===== src/rtl/fir_pkg.sv =====
// Shared constants, state encoding and saturating arithmetic for the
// time-multiplexed FIR tap sequencer.
package fir_pkg;

    localparam int DW = 16;

    localparam logic [DW-1:0] SAT_MAX = {1'b0, {(DW-1){1'b1}}};
    localparam logic [DW-1:0] SAT_MIN = {1'b1, {(DW-1){1'b0}}};

    localparam logic [1:0] IDLE = 2'd0;
    localparam logic [1:0] MAC  = 2'd1;
    localparam logic [1:0] HOLD = 2'd2;

    typedef struct packed {
        logic [DW-1:0] val;
        logic          clip;
    } sat_t;

    // Power-on coefficient bank; taps beyond the fourth start at zero.
    function automatic logic [DW-1:0] def_coef(input int idx);
        case (idx)
            0:       def_coef = DW'(2);
            1:       def_coef = DW'(3);
            2:       def_coef = DW'(-2);
            3:       def_coef = DW'(8);
            default: def_coef = '0;
        endcase
    endfunction

    function automatic sat_t sat_mult(input logic [DW-1:0] a, input logic [DW-1:0] b);
        logic [2*DW-1:0] p;
        sat_t r;
        p = $signed({{DW{a[DW-1]}}, a}) * $signed({{DW{b[DW-1]}}, b});
        // In range only when the upper DW+1 bits are a pure sign extension.
        if ((&p[2*DW-1:DW-1]) || !(|p[2*DW-1:DW-1])) begin
            r.val  = p[DW-1:0];
            r.clip = 1'b0;
        end else begin
            r.val  = p[2*DW-1] ? SAT_MIN : SAT_MAX;
            r.clip = 1'b1;
        end
        return r;
    endfunction

    function automatic sat_t sat_plus(input logic [DW-1:0] a, input logic [DW-1:0] b);
        logic [DW:0] s;
        sat_t r;
        s = {a[DW-1], a} + {b[DW-1], b};
        if (s[DW] != s[DW-1]) begin
            r.val  = s[DW] ? SAT_MIN : SAT_MAX;
            r.clip = 1'b1;
        end else begin
            r.val  = s[DW-1:0];
            r.clip = 1'b0;
        end
        return r;
    endfunction

endpackage


===== src/rtl/fir_sat_mac.sv =====
// The single shared saturating multiply-accumulate step: sum = sat(acc + sat(a*b)).
module fir_sat_mac
    import fir_pkg::*;
(
    input  logic [DW-1:0] acc,
    input  logic [DW-1:0] a,
    input  logic [DW-1:0] b,
    output logic [DW-1:0] sum,
    output logic          clip
);

    sat_t prod;
    sat_t total;

    always_comb begin
        prod  = sat_mult(a, b);
        total = sat_plus(acc, prod.val);
        sum   = total.val;
        clip  = prod.clip | total.clip;
    end

endmodule


===== src/rtl/fir_tap_sequencer.sv =====
// FIR controller that walks one shared saturating MAC across all taps,
// one tap per clock, with a run-time writable coefficient bank.
module fir_tap_sequencer
    import fir_pkg::*;
#(
    parameter int NTAPS = 4,
    parameter int AW    = $clog2(NTAPS)
) (
    input  logic          system1000,
    input  logic          system1000_rst,
    input  logic [DW-1:0] in_data,
    input  logic          in_valid,
    output logic          in_ready,
    output logic [DW-1:0] out_data,
    output logic          out_valid,
    input  logic          out_ready,
    output logic          out_sat,
    input  logic          cfg_we,
    input  logic [AW-1:0] cfg_addr,
    input  logic [DW-1:0] cfg_data,
    output logic          cfg_ready,
    output logic          busy,
    output logic [1:0]    fsm_state
);

    // Handshakes: a sample moves on an edge where in_valid && in_ready; a
    // result leaves on an edge where out_valid && out_ready; a coefficient
    // write lands on an edge where cfg_we && cfg_ready.

    logic [1:0]    state;
    logic [AW-1:0] cnt;
    logic [DW-1:0] acc;
    logic          satf;
    logic [DW-1:0] win  [NTAPS];
    logic [DW-1:0] coef [NTAPS];
    logic [DW-1:0] mac_sum;
    logic          mac_clip;

    fir_sat_mac u_mac (
        .acc  (acc),
        .a    (coef[cnt]),
        .b    (win[cnt]),
        .sum  (mac_sum),
        .clip (mac_clip)
    );

    assign in_ready  = (state == IDLE);
    assign cfg_ready = (state == IDLE);
    assign busy      = (state != IDLE);
    assign fsm_state = state;

    always_ff @(posedge system1000 or posedge system1000_rst) begin
        if (system1000_rst) begin
            state     <= IDLE;
            cnt       <= '0;
            acc       <= '0;
            satf      <= 1'b0;
            out_data  <= '0;
            out_sat   <= 1'b0;
            out_valid <= 1'b0;
            for (int i = 0; i < NTAPS; i++) begin
                win[i]  <= '0;
                coef[i] <= def_coef(i);
            end
        end else begin
            case (state)
                IDLE: begin
                    if (in_valid) begin
                        for (int k = NTAPS - 1; k > 0; k--) begin
                            win[k] <= win[k-1];
                        end
                        win[0] <= in_data;
                        acc    <= '0;
                        satf   <= 1'b0;
                        cnt    <= '0;
                        state  <= MAC;
                    end
                    // A same-edge write is seen by the sample, since MAC starts next cycle.
                    if (cfg_we && (32'(cfg_addr) < NTAPS)) begin
                        coef[cfg_addr] <= cfg_data;
                    end
                end
                MAC: begin
                    acc  <= mac_sum;
                    satf <= satf | mac_clip;
                    cnt  <= cnt + AW'(1);
                    if (cnt == AW'(NTAPS - 1)) begin
                        out_data  <= mac_sum;
                        out_sat   <= satf | mac_clip;
                        out_valid <= 1'b1;
                        state     <= HOLD;
                    end
                end
                HOLD: begin
                    if (out_ready) begin
                        out_valid <= 1'b0;
                        state     <= IDLE;
                    end
                end
                default: state <= IDLE;
            endcase
        end
    end

endmodule


===== config.mk =====
export PLATFORM = ihp-sg13g2
export DESIGN_NAME = fir_tap_sequencer
export DESIGN_NICKNAME = d
export VERILOG_FILES = /design/src/rtl/fir_pkg.sv /design/src/rtl/fir_sat_mac.sv /design/src/rtl/fir_tap_sequencer.sv
export SDC_FILE = /design/constraint.sdc
export NUM_CORES = 1
export LEC_CHECK = 0
export ABC_AREA = 1
export BUFFER_PORTS_ARGS = -buffer_cell sg13g2_buf_2
export CAP_MARGIN = 20
export CORE_UTILIZATION = 47
export CTS_CLUSTER_SIZE = 7
export DETAILED_ROUTE_END_ITERATION = 10
export REMOVE_ABC_BUFFERS = 1
export SYNTH_ARGS = -nofsm -noshare
export SYNTH_HDL_FRONTEND = slang
export SYNTH_HIERARCHICAL = 1
export SYNTH_SLANG_ARGS = --single-unit

===== constraint.sdc =====
create_clock -name system1000 -period 7.35 [get_ports system1000]
set_input_delay 0.735 -clock system1000 [delete_from_list [all_inputs] [get_ports system1000]]
set_output_delay 0.735 -clock system1000 [all_outputs]
set_load 0.005 [all_outputs]

==> flow_summary.json, run 1 <==
{
  "clock-sinks": 167,
  "clk_path_buf_depth": 3,
  "initial_core_util": 0.4770,
  "grt_max_degree": 17,
  "grt_busiest_layer": "Metal2",
  "wire_per_inst_um": 21.49,
  "period_share": 0.9074,
  "layout.nets": 3379,
  "num_vias": 19590,
  "cts_tree": "done",
  "worst_pin_slew_ps": 415.5,
  "hpwl_mm": 60.47,
  "setup_tns_ps": 0,
  "die-area_sq_um": 101500,
  "synth_warnings": 4,
  "holdWs_ps": 286.5,
  "ys_top_cells_by_count": "nand2_1, inv_1, xnor2_1",
  "vias_per_cell": 5.857,
  "grtUsagemetal4": 0.002223,
  "num_antenna_cells": 0,
  "max_stage_delay_ps": 270,
  "numPortBuffers": 61,
  "grt_pass1_vias": 19430,
  "critPathSlowestCell": "dfrbpq_1",
  "start_kind": "flop",
  "nFillCells": 4898,
  "setup_viol": 0,
  "yosys.area.top_type": "dfrbpq_1",
  "die_h_um": 318.5,
  "htree_levels": 5,
  "drc": 0,
  "syn_area_per_cell_sq_um": 11.92,
  "final_hold_viol_count": 0,
  "clock_latency_ps": 300,
  "multi_input_area_sq_um": 25040,
  "hp-class": "flop to flop",
  "grt_pass1_wl_mm": 117.0,
  "slew_headroom": 0.8343,
  "crit_top_cell": "nand2_2",
  "place_inst": 3257,
  "use_metal3": 0.1398,
  "cp-end-kind": "flop",
  "period_minus_slack_ps": 6670,
  "grt_remaining_overflow": 0,
  "crit_required_ps": 7520,
  "fanout_violations": 1,
  "cts_buffers": 49,
  "yosysSeqAreaShare": 0.2165,
  "drv_slew": 0,
  "grt_use_total": 0.09253,
  "dr.pass1.iters": 5,
  "drv_cap": 0,
  "gp_congestion": 0.5015,
  "postCtsHoldBufs": 0,
  "arrival_ps": 6840,
  "rsz0062_at_grt": "no",
  "num_io_pins": 62,
  "root_buffer": "buf_16",
  "tapCellCount": 0,
  "clock.fmax_mhz": 149.9,
  "ys_ff_latch": 167,
  "syn-instance-count": 3171,
  "status": "finished, violations left",
  "syn_to_final_growth_pct": 4.696,
  "critical_path_class": "flop to flop",
  "yosysMostFrequentCell": "nand2_1",
  "crit_fanout": 8,
  "instances_no_fill": 3345,
  "ant_nets": 0,
  "clk_pin_slew_ps": 20,
  "final_layout_size_suffix_gt1_frac": 0.1040,
  "rows": 74,
  "antenna_found_initial": 0,
  "synthTopCellsByArea": "dfrbpq_1, nand2_1, xnor2_1",
  "routed_wl_mm": 71.89,
  "ff_latch_area_sq_um": 8183,
  "fin_skew_ps": 12.16,
  "first_iter_violations": 999,
  "synth.distinct_cells": 35,
  "die_w_um": 318.5,
  "use_metal2": 0.2381,
  "ys.flop_type": "dfrbpq_1",
  "synth_top_area_frac": 0.2165,
  "core_area_sq_um": 79220,
  "synthesis.area_sq_um": 37780,
  "violations": "max-fanout violations"
}
final cells by class:
type                       count  share of cell area
clock buffer                  49             0.05619
clock inverter                 7           0.0009632
inverter                     321             0.04513
multi-input combinational   2514              0.6329
sequential                   167              0.2069
timing repair buffer         287             0.05793
what timing repair did:
item | 4_1_cts | 5_1_grt
resized for setup | 0 | 46
endpoints found under the setup margin | 0 | 34
setup buffers | 0 | 32
worst max-delay path: cells and delay by family, from the launching register on:
family	cells	cell delay [ps]
buf+inv	7	1050
simple gates	33	2800
flops	1	270
xor+xnor	12	1970
compound gates	4	430
sequential cells by signal, indices dropped and copies added (netlist names):
register and flops:
satf 1, out_valid 1, fsm_state 2, out_data 16
win 64, cnt 2, acc 16, out_sat 1
coef 64
routing by layer:
metal,share of wire,routed length (um)
Metal5,0.00065,47
Metal4,0.035,2518
Metal3,0.41,29770
Metal2,0.55,39550
cell usage in the layout (no fill, tap or decap), drive strengths merged:
cell,n
nand2,817
buf,336
inv,328
xnor2,269
xor2,226
nor2,220
a21oi,191
dfrbpq,167
nand3,160
o21ai,142
nand2b,92
and2,74
nor2b,74
nand4,70
a21o,61
a22oi,45
mux2,32
or2,18
nor3,15
nand3b,6
a221oi,1
or3,1
logic make-up after synthesis:
logic type	synth area share
compound gates	0.1146
mux	0.01537
simple gates	0.3406
flops	0.2165
xor+xnor	0.1902
buf+inv	0.1227
final timing paths:
check	start	end	depth (start not counted)	slack (ps)
min in group asynchronous	system1000_rst	out_data[2]	2	770
worst max-delay path	cnt[1]	out_data[7]	56	680
worst min-delay path	out_data[4]	out_data[4]	2	290
worst max register to register	cnt[1]	out_data[7]	56	680
max in group asynchronous	system1000_rst	win[55]	9	4790
worst min register to register	out_data[4]	out_data[4]	2	290
per-stage QoR:
stage / util / worst slack, ps / cell area [sq um]
after global placement: 0.4659 / 392.3 / 36910
final: 0.4994 / 680.3 / 39560
after floorplan: - / 631.8 / 34930
after global routing: 0.4994 / 8.922 / 39560
after detailed placement: 0.4659 / 264.5 / 36910
after CTS: 0.4945 / 220.1 / 39170
Power of run 1 is left out: the tool's default activity adds up to more than one toggle a clock period on the data nets, which glitch-free logic cannot reach.
==> run 2: changes to the inputs <==
--- a/config.mk
+++ b/config.mk
@@ -8,6 +8,7 @@
 export ABC_AREA = 1
 export BUFFER_PORTS_ARGS = -buffer_cell sg13g2_buf_2
 export CAP_MARGIN = 20
+export CORE_ASPECT_RATIO = 0.9
 export CORE_UTILIZATION = 47
 export CTS_CLUSTER_SIZE = 7
 export DETAILED_ROUTE_END_ITERATION = 10
==> run 2 against run 1 <==
Against the previous run: the run still ends with max-fanout violations unresolved; cell area grew 0.61%; core utilization grew 0.45 points; flip-flop and latch count stayed put; critical path depth up 12; sequential share of layout area down 0.12 points; wire length is 0.85% lower; highest routed layer unchanged.
==> flow_summary.json, run 2 (synthesis gave the netlist of run 1 again) <==
{
  "status": "finished, violations left",
  "postCtsHoldBufs": 0,
  "slew_headroom": 0.8405,
  "ant_nets": 0,
  "grt_remaining_overflow": 0,
  "cts_buffers": 49,
  "clock-sinks": 167,
  "setup_viol": 0,
  "drv_slew": 0,
  "grt_use_total": 0.09083,
  "r2r_cells": 68,
  "hp-class": "flop to flop",
  "crit_required_ps": 7510,
  "cp-end-kind": "flop",
  "num_io_pins": 62,
  "root_buffer": "buf_16",
  "die_w_um": 333.9,
  "clock_latency_ps": 290,
  "hold_start": "coef[40]",
  "period_minus_slack_ps": 6671,
  "gp_congestion": 0.4840,
  "arrival_ps": 6830,
  "drc": 0,
  "fin_skew_ps": 10.20,
  "final_cell_mix": "nand2_1, inv_1, xnor2_1, xor2_1, buf_1",
  "rows": 70,
  "grt_pass1_vias": 19530,
  "violations": "max-fanout violations",
  "worst_pin_slew_ps": 399.9,
  "htree_levels": 5,
  "cp-startpoint": "cnt[0]",
  "wire_per_inst_um": 21.15,
  "drv_cap": 0,
  "clk_path_buf_depth": 3,
  "initial_core_util": 0.4783,
  "tapCellCount": 0,
  "start_kind": "flop",
  "dr.pass1.iters": 5,
  "antenna_found_initial": 0,
  "min_to": "coef[40]",
  "top_regs": "coef (64), win (64)",
  "grt_max_degree": 17,
  "clock.fmax_mhz": 149.9,
  "first_iter_violations": 1014,
  "final_hold_viol_count": 0,
  "final_common_cell": "nand2_1",
  "critPathSlowestCell": "dfrbpq_2",
  "clk_pin_slew_ps": 20,
  "path_buf_inv": 9,
  "nFillCells": 4871,
  "max_stage_delay_ps": 210,
  "min_path_cells": 2,
  "num_vias": 19830,
  "syn_to_final_growth_pct": 5.340,
  "routed_wl_mm": 71.28,
  "rrSetupSlack_ps": 680,
  "layout.nets": 3404,
  "critical_path_class": "flop to flop",
  "final_layout_size_suffix_gt1_frac": 0.1059,
  "cts_tree": "done",
  "r2r-end": "out_data[7]",
  "num_antenna_cells": 0,
  "core_area_sq_um": 79000,
  "setup_tns_ps": 0,
  "numPortBuffers": 61,
  "fanout_violations": 1,
  "crit_top_cell": "nand2_2",
  "die-area_sq_um": 101500,
  "crit_fanout": 8,
  "period_share": 0.9077,
  "hpwl_mm": 59.23,
  "vias_per_cell": 5.884,
  "die_h_um": 304.0,
  "path_delay_family": "simple AND/OR/NAND/NOR gates",
  "grt_pass1_wl_mm": 116.3,
  "r2r_start": "cnt[0]"
}
run 2: cell types whose count changed in the layout (fill, tap and decap cells not counted), sizes merged:
cell / change
buf: +25
run 2: stage by stage:
step                hold WS [ps]  instances  cell area, sq um  setup WS, ps  utilization
floorplan                  267.9       3002             34930         631.8            -
global placement           279.3       3271             37060         599.0       0.4691
detailed placement         282.6       3271             37060         298.2       0.4691
CTS                        290.2       3327             39320         228.5       0.4977
global route               295.7       3370             39800        -26.25       0.5038
finish                     288.3       3370             39800         678.7       0.5038
run 2: worst max-delay path by stage:
stage / to / slack (ps) / cells past startpoint
floorplan: out_sat / 630 / 52
global placement: out_data[2] / 600 / 64
detailed placement: out_data[7] / 300 / 67
CTS: out_data[7] / 230 / 65
global route: out_data[7] / -30 / 65
finish: out_data[7] / 680 / 68
run 2: metal layers:
metal   wire (um)  track usage  up-vias
Metal1          -            -    10500
Metal4       2297     0.001289        9
Metal5         48            0        -
Metal2      39020       0.2287     8903
Metal3      29920       0.1416      418
run 2: cell type report:
type / count / area (sq um) / share of cell area
Clock buffer: 49 / 2223 / 0.05584
Clock inverter: 7 / 38.10 / 0.0009573
Inverter: 321 / 1785 / 0.04486
Multi-Input combinational cell: 2514 / 25060 / 0.6295
Sequential cell: 167 / 8185 / 0.2056
Timing Repair Buffer: 312 / 2515 / 0.06318
run 2: timing repair:
item	CTS	global route
endpoints found under the setup margin	0	34
gates resized for setup	0	53
setup buffers	0	43
run 2: tightest hold or removal path, stage by stage (launching register included):
cell,delay [ps]
dfrbpq_1,170
nand2_1,40
nand2_1,40
Power of run 2 is left out for the same reason.
